$ cat config.mk
export PLATFORM = asap7
export DESIGN_NAME = pattern_apply_ctrl
export DESIGN_NICKNAME = d
export VERILOG_FILES = /design/src/rtl/pattern_ctrl_pkg.sv /design/src/rtl/pattern_apply_ctrl_pat_gen.sv /design/src/rtl/pattern_apply_ctrl.sv
export SDC_FILE = /design/constraint.sdc
export NUM_CORES = 1
export LEC_CHECK = 0
export BUFFER_PORTS_ARGS = -buffer_cell BUFx2_ASAP7_75t_R
export CAP_MARGIN = 30
export CORE_ASPECT_RATIO = 1.2
export CORE_MARGIN = 2
export CORE_UTILIZATION = 58
export CORNER = BC
export CTS_CLUSTER_SIZE = 24
export DETAILED_ROUTE_END_ITERATION = 12
export HOLD_SLACK_MARGIN = 6.0
export PLACE_DENSITY = 0.82
export RECOVER_POWER = 50
export SLEW_MARGIN = 40
export SYNTH_ARGS = -nofsm -noshare
export SYNTH_HDL_FRONTEND = slang
export SYNTH_HIERARCHICAL = 1
export SYNTH_MINIMUM_KEEP_SIZE = 0
export SYNTH_SLANG_ARGS = --single-unit
export TNS_END_PERCENT = 50
$ cat constraint.sdc
# times in ps, capacitances in fF
create_clock -name clk -period 360 [get_ports clk]
set_input_delay 18 -clock clk [delete_from_list [all_inputs] [get_ports clk]]
set_output_delay 18 -clock clk [all_outputs]
set_load 10 [all_outputs]
$ cat src/rtl/pattern_ctrl_pkg.sv
// Shared definitions for the pattern apply controller.
//   state_e     : sequencer FSM states
//   MODE_COUNT  : binary up-count pattern source
//   MODE_LFSR   : maximal-length Fibonacci LFSR pattern source
//   lfsr_taps() : feedback tap mask for a given LFSR width (0 = no LFSR available)
package pattern_ctrl_pkg;

  typedef enum logic [2:0] {
    ST_IDLE,
    ST_APPLY,
    ST_SETTLE,
    ST_CAPTURE,
    ST_DONE
  } state_e;

  localparam logic MODE_COUNT = 1'b0;
  localparam logic MODE_LFSR  = 1'b1;

  // Tap masks for a shift-left Fibonacci LFSR whose feedback bit is the XOR of the
  // masked state bits. Widths without an entry return 0 and the generator falls back
  // to counting; width 1 has no maximal-length LFSR at all.
  function automatic logic [31:0] lfsr_taps(input int width);
    case (width)
      2:       return 32'h0000_0003;
      3:       return 32'h0000_0006;
      4:       return 32'h0000_000C;
      5:       return 32'h0000_0014;
      6:       return 32'h0000_0030;
      7:       return 32'h0000_0060;
      8:       return 32'h0000_00B8;
      default: return 32'h0000_0000;
    endcase
  endfunction

endpackage

$ cat src/rtl/pattern_apply_ctrl_pat_gen.sv
// Pattern generator: binary up-counter or maximal-length LFSR.
//   clk, rst_n : clock, asynchronous active-low reset
//   seed_i     : load seed (0 for count, all-ones for LFSR) and latch mode_i
//   adv_i      : step to the next pattern using the latched mode
//   mode_i     : MODE_COUNT / MODE_LFSR, sampled only with seed_i
//   next_o     : value the generator holds after this edge (lets the caller
//                register the new pattern on the same edge it seeds/advances)
module pat_gen
  import pattern_ctrl_pkg::*;
#(
  parameter int PAT_W = 2
) (
  input  logic             clk,
  input  logic             rst_n,
  input  logic             seed_i,
  input  logic             adv_i,
  input  logic             mode_i,
  output logic [PAT_W-1:0] next_o
);

  localparam logic [PAT_W-1:0] TAPS    = PAT_W'(lfsr_taps(PAT_W));
  localparam bit               LFSR_OK = (TAPS != '0);

  logic             mode_q;
  logic [PAT_W-1:0] value_q;
  logic [PAT_W-1:0] value_d;
  logic [PAT_W-1:0] lfsr_step;

  if (PAT_W > 1) begin : g_shift
    assign lfsr_step = {value_q[PAT_W-2:0], ^(value_q & TAPS)};
  end else begin : g_noshift
    assign lfsr_step = value_q;
  end

  // NOTE: every variable written in always_comb gets a default first, so no path
  // leaves it unassigned and no latch is inferred.
  always_comb begin
    value_d = value_q;
    if (seed_i) begin
      value_d = (mode_i == MODE_LFSR && LFSR_OK) ? '1 : '0;
    end else if (adv_i) begin
      value_d = (mode_q == MODE_LFSR && LFSR_OK) ? lfsr_step : value_q + PAT_W'(1);
    end
  end

  // NOTE: sequential state uses non-blocking assignments so all registers update
  // together from pre-edge values, independent of statement order.
  always_ff @(posedge clk or negedge rst_n) begin
    if (!rst_n) begin
      mode_q  <= MODE_COUNT;
      value_q <= '0;
    end else begin
      if (seed_i) mode_q <= mode_i;
      value_q <= value_d;
    end
  end

  assign next_o = value_d;

endmodule

$ cat src/rtl/pattern_apply_ctrl.sv
// Stimulus sequencer for fault-sim unit benches. For each of num_pat patterns it
// drives pat_out, waits SETTLE cycles, then compares resp_in against exp_in,
// counting mismatches and remembering the first failing index.
//   clk, rst_n  : clock, asynchronous active-low reset (aborts a run, no done)
//   start       : run request, honoured only in IDLE
//   mode        : 0 count / 1 LFSR patterns, latched at start
//   num_pat     : number of patterns, latched at start
//   resp_in     : DUT response, sampled in CAPTURE only
//   exp_in      : golden response, sampled in CAPTURE only
//   pat_out     : stimulus to the DUT, valid from the APPLY cycle on
//   pat_idx     : index of the pattern currently applied
//   busy        : high in APPLY / SETTLE / CAPTURE
//   done        : one-cycle pulse in the DONE state
//   fail_cnt    : saturating mismatch count of the last run
//   first_fail  : index of the first mismatch (meaningful when fail_flag)
//   fail_flag   : at least one mismatch in the last run
module pattern_apply_ctrl
  import pattern_ctrl_pkg::*;
#(
  parameter int PAT_W  = 2,
  parameter int RESP_W = 1,
  parameter int SETTLE = 2,
  parameter int CNT_W  = 8
) (
  input  logic              clk,
  input  logic              rst_n,
  input  logic              start,
  input  logic              mode,
  input  logic [CNT_W-1:0]  num_pat,
  input  logic [RESP_W-1:0] resp_in,
  input  logic [RESP_W-1:0] exp_in,
  output logic [PAT_W-1:0]  pat_out,
  output logic [CNT_W-1:0]  pat_idx,
  output logic              busy,
  output logic              done,
  output logic [CNT_W-1:0]  fail_cnt,
  output logic [CNT_W-1:0]  first_fail,
  output logic              fail_flag
);

  localparam int               SC_W        = (SETTLE > 1) ? $clog2(SETTLE) : 1;
  localparam logic [SC_W-1:0]  SETTLE_LOAD = SC_W'((SETTLE > 0) ? SETTLE - 1 : 0);

  state_e            state_q;
  logic [SC_W-1:0]   settle_cnt_q;
  logic [CNT_W-1:0]  num_pat_q;
  logic [PAT_W-1:0]  pat_out_q;
  logic [CNT_W-1:0]  pat_idx_q;
  logic              busy_q;
  logic              done_q;
  logic [CNT_W-1:0]  fail_cnt_q;
  logic [CNT_W-1:0]  first_fail_q;
  logic              fail_flag_q;

  logic              gen_seed;
  logic              gen_adv;
  logic [PAT_W-1:0]  gen_next;
  logic              last_pat;
  logic              mismatch;

  assign last_pat = (pat_idx_q == num_pat_q - CNT_W'(1));
  assign mismatch = (resp_in != exp_in);
  assign gen_seed = (state_q == ST_IDLE) && start;
  assign gen_adv  = (state_q == ST_CAPTURE) && !last_pat;

  pat_gen #(
    .PAT_W (PAT_W)
  ) u_pat_gen (
    .clk    (clk),
    .rst_n  (rst_n),
    .seed_i (gen_seed),
    .adv_i  (gen_adv),
    .mode_i (mode),
    .next_o (gen_next)
  );

  // Outputs are registered alongside the state transition, so each output
  // changes on the same edge that enters the state it describes.
  always_ff @(posedge clk or negedge rst_n) begin
    if (!rst_n) begin
      state_q      <= ST_IDLE;
      settle_cnt_q <= '0;
      // NOTE: the latched run length is reset too; it is a plain register, not a
      // memory, and an unreset value would make last_pat X after power-up.
      num_pat_q    <= '0;
      pat_out_q    <= '0;
      pat_idx_q    <= '0;
      busy_q       <= 1'b0;
      done_q       <= 1'b0;
      fail_cnt_q   <= '0;
      first_fail_q <= '0;
      fail_flag_q  <= 1'b0;
    end else begin
      done_q <= 1'b0;
      case (state_q)
        ST_IDLE: begin
          if (start) begin
            num_pat_q    <= num_pat;
            pat_idx_q    <= '0;
            fail_cnt_q   <= '0;
            first_fail_q <= '0;
            fail_flag_q  <= 1'b0;
            if (num_pat == '0) begin
              state_q <= ST_DONE;
              done_q  <= 1'b1;
            end else begin
              state_q   <= ST_APPLY;
              busy_q    <= 1'b1;
              pat_out_q <= gen_next;
            end
          end
        end

        ST_APPLY: begin
          if (SETTLE == 0) begin
            state_q <= ST_CAPTURE;
          end else begin
            state_q      <= ST_SETTLE;
            settle_cnt_q <= SETTLE_LOAD;
          end
        end

        ST_SETTLE: begin
          if (settle_cnt_q == '0) state_q <= ST_CAPTURE;
          else                    settle_cnt_q <= settle_cnt_q - SC_W'(1);
        end

        ST_CAPTURE: begin
          if (mismatch) begin
            if (fail_cnt_q != '1) fail_cnt_q <= fail_cnt_q + CNT_W'(1);
            if (!fail_flag_q) begin
              first_fail_q <= pat_idx_q;
              fail_flag_q  <= 1'b1;
            end
          end
          if (last_pat) begin
            state_q <= ST_DONE;
            busy_q  <= 1'b0;
            done_q  <= 1'b1;
          end else begin
            state_q   <= ST_APPLY;
            pat_idx_q <= pat_idx_q + CNT_W'(1);
            pat_out_q <= gen_next;
          end
        end

        ST_DONE: state_q <= ST_IDLE;

        default: begin
          state_q <= ST_IDLE;
          busy_q  <= 1'b0;
        end
      endcase
    end
  end

  assign pat_out    = pat_out_q;
  assign pat_idx    = pat_idx_q;
  assign busy       = busy_q;
  assign done       = done_q;
  assign fail_cnt   = fail_cnt_q;
  assign first_fail = first_fail_q;
  assign fail_flag  = fail_flag_q;

endmodule
==> impl_metrics.csv, run 1 <==
group,metric,value,unit
final_layout,fin_cells,468,
floorplanning,ios,43,
clocking,cts_tree,"built",
yosys,synthDominantCellAreaShare,40.50,%
yosys,synthFlopType,"DFFASRHQNx1",
pwr,pwr-share-comb,61.9,%
route,wl_m3,462,um
sta,finalHoldViolations,0,
place,gp_congestion,0.5799,
clocking,cts_hold_buffers,18,
yosys,synthMostInstantiatedCell,"DFFASRHQNx1",
critical_path,path_class,"flip-flop to flip-flop",
critical_path,r2r_start,"num_pat_q[2]",
critical_path,reg2reg_slack,33,ps
yosys,yosysWarnings,33,
flow_run,max-cap-violations,0,
clocking,cts.sinks,44,
final_layout,area_growth,21.03,%
route,first_pass_iters,4,
clocking,clk_pin_slew,33,ps
final_layout,num-nets-final,415,
yosys,synth_area,41.19,sq um
floorplanning,fp.dieW,11.69,um
run_status,status,"finished, final reports clean",
place,dp_hpwl,637.3,um
sta,setup_viol,0,
floorplanning,dieArea,154.7,sq um
pwr,switchingPower,0.5302,mW
critical_path,path_max_fanout,5,
clocking,cts_buffers,5,
route,wl_per_cell,1.861,um
clocking,postCtsSetupBuffers,0,
critical_path,cpPeakStageDelay,58,ps
yosys,avgSynthCellArea,0.1396,sq um
sta,worstMarginPinSlew,152.5,ps
pwr,power.share.sequential,28.7,%
final_layout,fillers,363,
clocking,insertion_delay,42,ps
pwr,p_leak,25.48,nW
route,wirelength_m2,276,um
pwr,switching_share,48.80,%
clocking,cts_resized,0,
route,drtIter0Drc,124,
yosys,syn_inst,295,
yosys,seq_area_frac_synth,40.50,%
yosys,asyncSetResetFlopFracSynth,100.0,%
route,dr_wl_m4,105,um
sta,max_slew_margin,52.36,%
final_layout,drive_above_1_share,36.07,%
sta,fmax,3.058,GHz
grt,grt_pass1_vias,2933,
route,viasPerCell,6.724,
critical_path,cp-end-kind,"flip-flop",
floorplanning,die_height,13.23,um
place,port_buffers,42,
pwr,powerDensity,21790,nW/um^2
yosys,synth_area_leader_cell,"DFFASRHQNx1",
yosys,synth.top_cells.by_count,"DFFASRHQNx1, INVx1, AO21x1",
sta,fin_crit,327.0,ps
pwr,clockPowerShare,9.4,%
critical_path,worstReg2RegEnd,"pat_out[0]",
critical_path,crit_path_start_kind,"flip-flop",
critical_path,worstPathRequired,389,ps
min_path,hold_path.class,"primary input to async pin",
pwr,p_int,0.5562,mW
floorplanning,design.core.area,67.84,sq um
floorplanning,rows,33,
sta,maxSlewViolCount,0,
critical_path,worstPathArrival,356,ps
pwr,irDropWorstVdd,5764,uV
sta,period_share,90.82,%
pwr,finalPower,1.086,mW
yosys,ys_ff_latch,44,
clocking,h-tree-depth,2,
sta,finClkSkew,3.843,ps
route,detail-route-antenna-nets,0,
route,drc,0,
critical_path,slowest_stage,"DFFASRHQNx1",
grt,grt_start_max_net_pins,45,
place,dpl.cell_count,440,
floorplanning,initial_core_util,60.71,%
sta,rsz0062_at_grt,"false",
grt,grt-ovfl-total,0,
yosys,synth.area.top_cells,"DFFASRHQNx1, AO21x1, INVx1, AND3x1, OAI22x1",
yosys,synth_cell_type_count,39,
sta,fin_setup_tns,0,ps
critical_path,crit_chain,"AND4x2, AOI211x1, OR4x1, AND2x2, NOR2x1, INVx2, AO21x1, XNOR2x1, OAI21x1, NAND2x1, OR2x2, OA211x2, NAND3x1",
critical_path,rr_worst_depth,13,
clocking,cts_buffer_depth,2,
clocking,cts-root-buf,"BUFx2",
grt,grt_pass1_wl,1.434,mm
final_layout,antenna_cells,0,
route,wirelength,871,um
route,vias,3147,
grt,track_usage,6.948,%
==> power by group through the flow <==
| stage | Combinational (mW) | Clock (mW) | Sequential (mW) |
|---|---|---|---|
| 2_1_floorplan | 0.604 | 0 | 0.294 |
| 3_3_place_gp | 0.660 | 0 | 0.315 |
| 3_5_place_dp | 0.664 | 0 | 0.315 |
| 4_1_cts | 0.671 | 0.102 | 0.311 |
| 5_1_grt | 0.696 | 0.108 | 0.317 |
| 6_report | 0.673 | 0.102 | 0.312 |
==> worst max-delay path: cells and delay by family, from the launching register on <==
family / cells / cell delay [ps]
AND/OR/NAND/NOR: 7 / 148
AO/OA/AOI/OAI: 4 / 81
flip-flops: 1 / 58
XOR/XNOR: 1 / 16
buffers and inverters: 1 / 9
==> worst max-delay path by stage <==
stage,endpoint,slack [ps],startpoint
5_1_grt,pat_out[0],23,num_pat_q[2]
4_1_cts,pat_out[0],34,num_pat_q[2]
2_1_floorplan,pat_out[0],20,pat_idx[0]
6_report,pat_out[0],33,num_pat_q[2]
3_5_place_dp,pat_out[0],41,num_pat_q[2]
3_3_place_gp,pat_out[0],45,num_pat_q[2]
==> routing by layer <==
metal / global-route usage [%] / share of wire (%)
M2: 13.70 / 32
M3: 15.33 / 53
M4: 2.557 / 12
M5: 1.970 / 3.1
M6: 0 / 0
M7: 0 / 0
==> layout make-up <==
type	count	area [sq um]	area share [%]
clock buffers	6	0.5395	1.082
clock inverters	2	0.1750	0.3510
inverters	43	1.910	3.832
multi-input cells	190	21.21	42.56
flip-flops and latches	44	16.68	33.46
well taps	66	1.925	3.861
tie cells	44	1.925	3.861
repair buffers	73	5.482	11.00
==> state kept, by name (all words and copies together), names as in the netlist, 2 cells and up <==
signal,cells
fail_cnt,8
first_fail,8
num_pat_q,8
pat_idx,8
pat_out,2
state_q,3
u_pat_gen/value_q,2
==> through the flow <==
| stage | worst slack (ps) | utilization (%) | area [sq um] | hold slack (ps) |
|---|---|---|---|---|
| floorplan | 19.65 | - | 43.03 | 1.097 |
| global placement | 45.47 | 70.28 | 47.68 | 33.82 |
| detailed placement | 41.18 | 70.28 | 47.68 | 34.19 |
| CTS | 34.19 | 73.26 | 49.70 | 6.305 |
| global route | 23.08 | 73.48 | 49.85 | 7.536 |
| finish | 33.04 | 73.48 | 49.85 | 5.991 |
==> logic make-up after synthesis <==
family / share of synthesized area [%]
compound gates: 21.73
buf+inv: 7.788
flops: 40.50
xor+xnor: 6.301
simple gates: 23.47
other cells: 0.2124
==> cells in the final DEF (no fill, tap or decap), types with 3 or more instances in the layout <==
| cell | instances |
|---|---|
| AO32x1 | 4 |
| NOR2x1 | 10 |
| AO221x1 | 3 |
| AND2x2 | 14 |
| OR3x1 | 12 |
| OR2x2 | 8 |
| XOR2x2 | 6 |
| TIEHIx1 | 44 |
| NAND2x1 | 13 |
| XNOR2x2 | 8 |
| OA211x2 | 8 |
| AO21x1 | 22 |
| BUFx2 | 67 |
| AND3x1 | 19 |
| AND4x1 | 3 |
| OAI21x1 | 6 |
| BUFx3 | 11 |
| OA21x2 | 11 |
| DFFASRHQNx1 | 44 |
| INVx1 | 41 |
| OR4x1 | 10 |
| OAI22x1 | 10 |
Power figures use the tool's default switching activity.
==> run 2: changes to the inputs <==
--- a/config.mk
+++ b/config.mk
@@ -7,14 +7,16 @@
 export LEC_CHECK = 0
 export BUFFER_PORTS_ARGS = -buffer_cell BUFx2_ASAP7_75t_R
 export CAP_MARGIN = 30
+export CELL_PAD_IN_SITES_DETAIL_PLACEMENT = 0
+export CELL_PAD_IN_SITES_GLOBAL_PLACEMENT = 1
 export CORE_ASPECT_RATIO = 1.2
 export CORE_MARGIN = 2
-export CORE_UTILIZATION = 58
+export CORE_UTILIZATION = 47
 export CORNER = BC
 export CTS_CLUSTER_SIZE = 24
 export DETAILED_ROUTE_END_ITERATION = 12
 export HOLD_SLACK_MARGIN = 6.0
-export PLACE_DENSITY = 0.82
+export PLACE_DENSITY_LB_ADDON = 0.1
 export RECOVER_POWER = 50
 export SLEW_MARGIN = 40
 export SYNTH_ARGS = -nofsm -noshare
==> run 2 against run 1 <==
Compared with the run above: die area is 16% higher; global-route usage decreased by 0.81 points; hold slack improved by 3.1 ps; via count fell by 2.0%; routed wire length is 4.4% higher; clock skew grew 0.26 ps; critical path depth is the same; critical path type unchanged; highest routed layer unchanged.
==> impl_metrics.csv, run 2 (synthesis results as in run 1) <==
group,metric,value,unit
route,wl_per_cell,1.910,um
floorplanning,design.core.area,84.70,sq um
grt,track_usage,6.142,%
run_status,status,"finished, final reports clean",
sta,rsz0062_at_grt,"false",
critical_path,crit_path_start_kind,"flip-flop",
sta,maxSlewViolCount,0,
floorplanning,rows,37,
min_path,hold_path.class,"primary input to async pin",
floorplanning,dieArea,178.8,sq um
critical_path,crit_chain,"AND4x2, AOI211x1, OR4x1, AND2x2, NOR2x1, INVx2, AO21x1, XNOR2x1, OAI21x1, INVx1, OR3x1, OA211x2, NAND3x1",
flow_run,max-cap-violations,0,
critical_path,path_class,"flip-flop to flip-flop",
clocking,cts-root-buf,"BUFx2",
final_layout,num-nets-final,415,
route,vias,3085,
clocking,cts_buffer_depth,2,
pwr,switching_share,48.66,%
critical_path,path_max_fanout,5,
sta,finalHoldViolations,0,
clocking,cts_resized,0,
route,first_pass_iters,4,
critical_path,crit_family,"simple AND/OR/NAND/NOR gates",
grt,grt_pass1_vias,2958,
critical_path,slowest_stage,"DFFASRHQNx1",
route,viasPerCell,6.481,
route,wirelength,909,um
place,dp_hpwl,676.5,um
sta,fin_setup_tns,0,ps
critical_path,worstPathArrival,356,ps
place,port_buffers,42,
pwr,p_int,0.5575,mW
final_layout,design_area,50.08,sq um
clocking,cts_buffers,5,
final_layout,fillers,512,
clocking,clk_pin_slew,32,ps
final_layout,area_growth,21.59,%
sta,fmax,3.045,GHz
pwr,finalPower,1.086,mW
grt,grt_start_max_net_pins,45,
final_layout,final_common_cell,"BUFx2",
clocking,cts.sinks,44,
sta,period_share,91.24,%
final_layout,drive_above_1_share,36.07,%
clocking,cts_tree,"built",
route,detail-route-antenna-nets,0,
clocking,cts_hold_buffers,20,
pwr,clockPowerShare,9.3,%
pwr,power.share.sequential,28.7,%
place,place_area,47.91,sq um
sta,finClkSkew,4.107,ps
clocking,h-tree-depth,2,
floorplanning,fp.dieW,12.55,um
sta,fin_crit,328.5,ps
route,drc,0,
pwr,p_leak,25.44,nW
sta,worstMarginPinSlew,149.2,ps
sta,max_slew_margin,53.37,%
pwr,switchingPower,0.5284,mW
floorplanning,ios,43,
sta,whs,9.092,ps
floorplanning,initial_core_util,48.63,%
final_layout,regArea,16.68,sq um
grt,grt-ovfl-total,0,
final_layout,multiInputGateArea,21.21,sq um
critical_path,cpPeakStageDelay,58,ps
route,drtIter0Drc,65,
sta,setup_viol,0,
pwr,pwr-share-comb,62.0,%
final_layout,layout_common_cells,"BUFx2, DFFASRHQNx1, TIEHIx1",
pwr,powerDensity,21680,nW/um^2
floorplanning,die_height,14.25,um
final_layout,antenna_cells,0,
pwr,irDropWorstVdd,5056,uV
grt,grt_pass1_wl,1.453,mm
place,gp_congestion,0.5673,
critical_path,cp-end-kind,"flip-flop",
critical_path,worstPathRequired,388,ps
critical_path,cp.buffers_inverters,2,
clocking,insertion_delay,42,ps
clocking,postCtsSetupBuffers,0,
## run 2: changes by cell type in the layout (fill, tap and decap cells not counted)
| cell | before | now |
|---|---|---|
| INVx3 | 0 | 1 |
| INVx5 | 0 | 1 |
| INVx4 | 2 | 0 |
## run 2: worst paths after layout
| check | start | endpoint | slack, ps | cells past startpoint |
|---|---|---|---|---|
| max in group asynchronous | rst_n | u_pat_gen/mode_q | 317 | 2 |
| setup / recovery | num_pat_q[2] | pat_out[0] | 32 | 13 |
| setup reg to reg | num_pat_q[2] | pat_out[0] | 32 | 13 |
| hold reg to reg | first_fail[4] | first_fail[4] | 39 | 1 |
| min in group clk | start | pat_idx[6] | 10 | 4 |
| hold / removal | rst_n | first_fail[2] | 9 | 2 |
## run 2: stage by stage
step                      worst slack, ps  util [%]  std cells
final                               31.54     59.13        476
after global routing                24.31     59.13        476
after CTS                           32.22     59.13        476
after detailed placement            38.73     56.57        448
after global placement              43.71     56.57        448
after floorplan                     19.65         -        337
## run 2: layer usage
layer  vias up  global-route usage [%]  wire, um
M3         163                   13.69       485
M1        1184                       -         -
M5           0                   1.705        26
M2        1705                   12.17       320
M6           0                       0         0
M7           -                       0         0
M4          33                   2.036        76
## run 2: area by class of cell
cell class,count,area share [%]
tap,74,4.309
sequential,44,33.30
clock buffer,6,1.077
multi-input combinational,190,42.36
clock inverter,2,0.3493
timing repair buffer,73,10.95
tie,44,3.843
inverter,43,3.814
## run 2: power groups by stage
stage | Clock, mW | Combinational (mW) | Sequential [mW]
2_1_floorplan | 0 | 0.604 | 0.294
3_3_place_gp | 0 | 0.667 | 0.315
3_5_place_dp | 0 | 0.671 | 0.316
4_1_cts | 0.103 | 0.676 | 0.312
5_1_grt | 0.109 | 0.700 | 0.317
6_report | 0.101 | 0.674 | 0.311
==> run 3: changes to the inputs <==
--- a/config.mk
+++ b/config.mk
@@ -11,7 +11,7 @@
 export CELL_PAD_IN_SITES_GLOBAL_PLACEMENT = 1
 export CORE_ASPECT_RATIO = 1.2
 export CORE_MARGIN = 2
-export CORE_UTILIZATION = 47
+export CORE_UTILIZATION = 50
 export CORNER = BC
 export CTS_CLUSTER_SIZE = 24
 export DETAILED_ROUTE_END_ITERATION = 12
==> constraint.sdc (replaced) <==
# times in ps, capacitances in fF
create_clock -name clk -period 380 [get_ports clk]
set_input_delay 19 -clock clk [delete_from_list [all_inputs] [get_ports clk]]
set_output_delay 19 -clock clk [all_outputs]
set_load 10 [all_outputs]
==> run 3 against run 2 <==
Compared with the run above: largest power group unchanged; final cell count decreased by 1.9%; maximum frequency fell by 0.21%; via count is 0.94% lower; critical path depth rose by 1.
==> impl_metrics.csv, run 3 (synthesis results as in run 1) <==
group,metric,value,unit
run_status,status,"finished, final reports clean",
critical_path,rr_worst_depth,14,
clocking,cts_buffer_depth,2,
critical_path,worstPathRequired,408,ps
grt,grt_start_max_net_pins,45,
grt,track_usage,6.201,%
final_layout,area_growth,20.04,%
clocking,cts_tree,"built",
critical_path,path_max_fanout,6,
route,vias,3056,
pwr,p_int,0.5238,mW
critical_path,worstPathArrival,357,ps
floorplanning,fp.dieW,12.29,um
final_layout,layout_common_cells,"BUFx2, DFFASRHQNx1, TIEHIx1",
final_layout,num-nets-final,408,
floorplanning,die_height,13.94,um
sta,finClkSkew,4.173,ps
route,drc,0,
place,port_buffers,42,
grt,grt-ovfl-total,0,
route,first_pass_iters,2,
grt,grt_pass1_wl,1.405,mm
critical_path,reg2reg_slack,51,ps
critical_path,path_class,"flip-flop to flip-flop",
route,detail-route-antenna-nets,0,
final_layout,drive_above_1_share,34.94,%
critical_path,crit_path_start_kind,"flip-flop",
sta,finalHoldViolations,0,
grt,grt_pass1_vias,2876,
critical_path,worstReg2RegEnd,"pat_out[0]",
route,drtIter0Drc,88,
floorplanning,dieArea,171.3,sq um
floorplanning,ios,43,
sta,whs,6.676,ps
sta,rsz0062_at_grt,"false",
clocking,postCtsSetupBuffers,0,
clocking,h-tree-depth,2,
pwr,clockPowerShare,9.2,%
flow_run,max-cap-violations,0,
critical_path,cp-end-kind,"flip-flop",
floorplanning,rows,36,
sta,fin_crit,329.2,ps
pwr,irDropWorstVdd,4694,uV
place,dp_hpwl,642.4,um
clocking,cts-root-buf,"BUFx2",
route,wirelength,867,um
clocking,cts.sinks,44,
pwr,p_leak,24.77,nW
min_path,hold_path.class,"primary input to async pin",
sta,period_share,86.62,%
floorplanning,design.core.area,79.78,sq um
pwr,pwr-share-comb,61.4,%
clocking,clk_pin_slew,30,ps
route,viasPerCell,6.544,
place,gp_congestion,0.5677,
sta,maxSlewViolCount,0,
pwr,powerDensity,20630,nW/um^2
final_layout,antenna_cells,0,
pwr,power.share.sequential,29.4,%
clocking,cts_resized,0,
floorplanning,initial_core_util,51.63,%
sta,worstMarginPinSlew,160.3,ps
sta,fmax,3.038,GHz
sta,max_slew_margin,49.91,%
sta,setup_viol,0,
clocking,cts_buffers,5,
critical_path,r2r_start,"pat_idx[5]",
pwr,switching_share,48.65,%
clocking,insertion_delay,41,ps
final_layout,final_common_cell,"BUFx2",
route,wl_per_cell,1.857,um
sta,fin_setup_tns,0,ps
pwr,switchingPower,0.4962,mW
## run 3: changes by cell type in the layout (fill, tap and decap cells not counted), sizes merged
cell / before / now
BUF: 79 / 73
INV: 45 / 44
## run 3: area by class of cell
| cell class | instances | area [sq um] |
|---|---|---|
| Tie cell | 44 | 1.925 |
| Timing Repair Buffer | 66 | 4.913 |
| Sequential cell | 44 | 16.68 |
| Tap cell | 72 | 2.100 |
| Clock buffer | 7 | 0.6124 |
| Fill cell | 470 | 30.34 |
| Clock inverter | 1 | 0.08748 |
| Inverter | 43 | 1.910 |
| Multi-Input combinational cell | 190 | 21.21 |
## run 3: metrics by stage
stage / cells / total power, mW / setup WS [ps] / util (%) / cell area, sq um
after CTS: 467 / 1.021 / 52.96 / 61.97 / 49.44
after global placement: 442 / 0.9239 / 59.42 / 59.54 / 47.50
final: 467 / 1.020 / 50.84 / 61.97 / 49.44
after global routing: 467 / 1.056 / 42.61 / 61.97 / 49.44
after floorplan: 337 / 0.8504 / 39.65 / - / 43.03
after detailed placement: 442 / 0.9262 / 58.12 / 59.54 / 47.50
## run 3: power by group through the flow
| stage | clock [mW] | sequential, mW | combinational [mW] |
|---|---|---|---|
| floorplan | 0 | 0.278 | 0.572 |
| global placement | 0 | 0.305 | 0.619 |
| detailed placement | 0 | 0.305 | 0.621 |
| CTS | 0.0942 | 0.300 | 0.627 |
| global route | 0.0990 | 0.306 | 0.651 |
| finish | 0.0935 | 0.300 | 0.627 |
## run 3: critical path, stage by stage (launching register included)
cell         delay [ps]
DFFASRHQNx1          64
XOR2x2               34
XNOR2x2              25
AND3x1               15
OA21x2               15
AND2x2               19
NOR2x1               13
INVx2                 9
AO21x1               19
XNOR2x1              16
OAI21x1              14
NAND2x1              10
OR2x2                20
OA211x2              26
NAND3x1              13
## run 3: how the worst max path moves through the flow
stage / cells after the start / to / startpoint / slack, ps
floorplan: 15 / pat_out[0] / pat_idx[0] / 40
global placement: 14 / pat_out[0] / pat_idx[5] / 59
detailed placement: 14 / pat_out[0] / pat_idx[5] / 58
CTS: 14 / pat_out[0] / pat_idx[5] / 53
global route: 14 / pat_out[0] / pat_idx[5] / 43
finish: 14 / pat_out[0] / pat_idx[5] / 51
## run 3: repair_timing
action / CTS / global route
hold buffers: 17 / 0
endpoints found under the setup margin: 0 / 0
hold endpoints to repair: 23 / 0
## run 3: routing by layer
metal	vias up	share of wire (%)	routed length, um	global-route usage (%)
M7	-	0	0	0
M6	0	0	0	0
M5	0	2.5	22	1.275
M4	28	9.2	80	2.105
M3	176	52	453	13.56
M2	1683	36	310	12.95
M1	1169	-	-	-
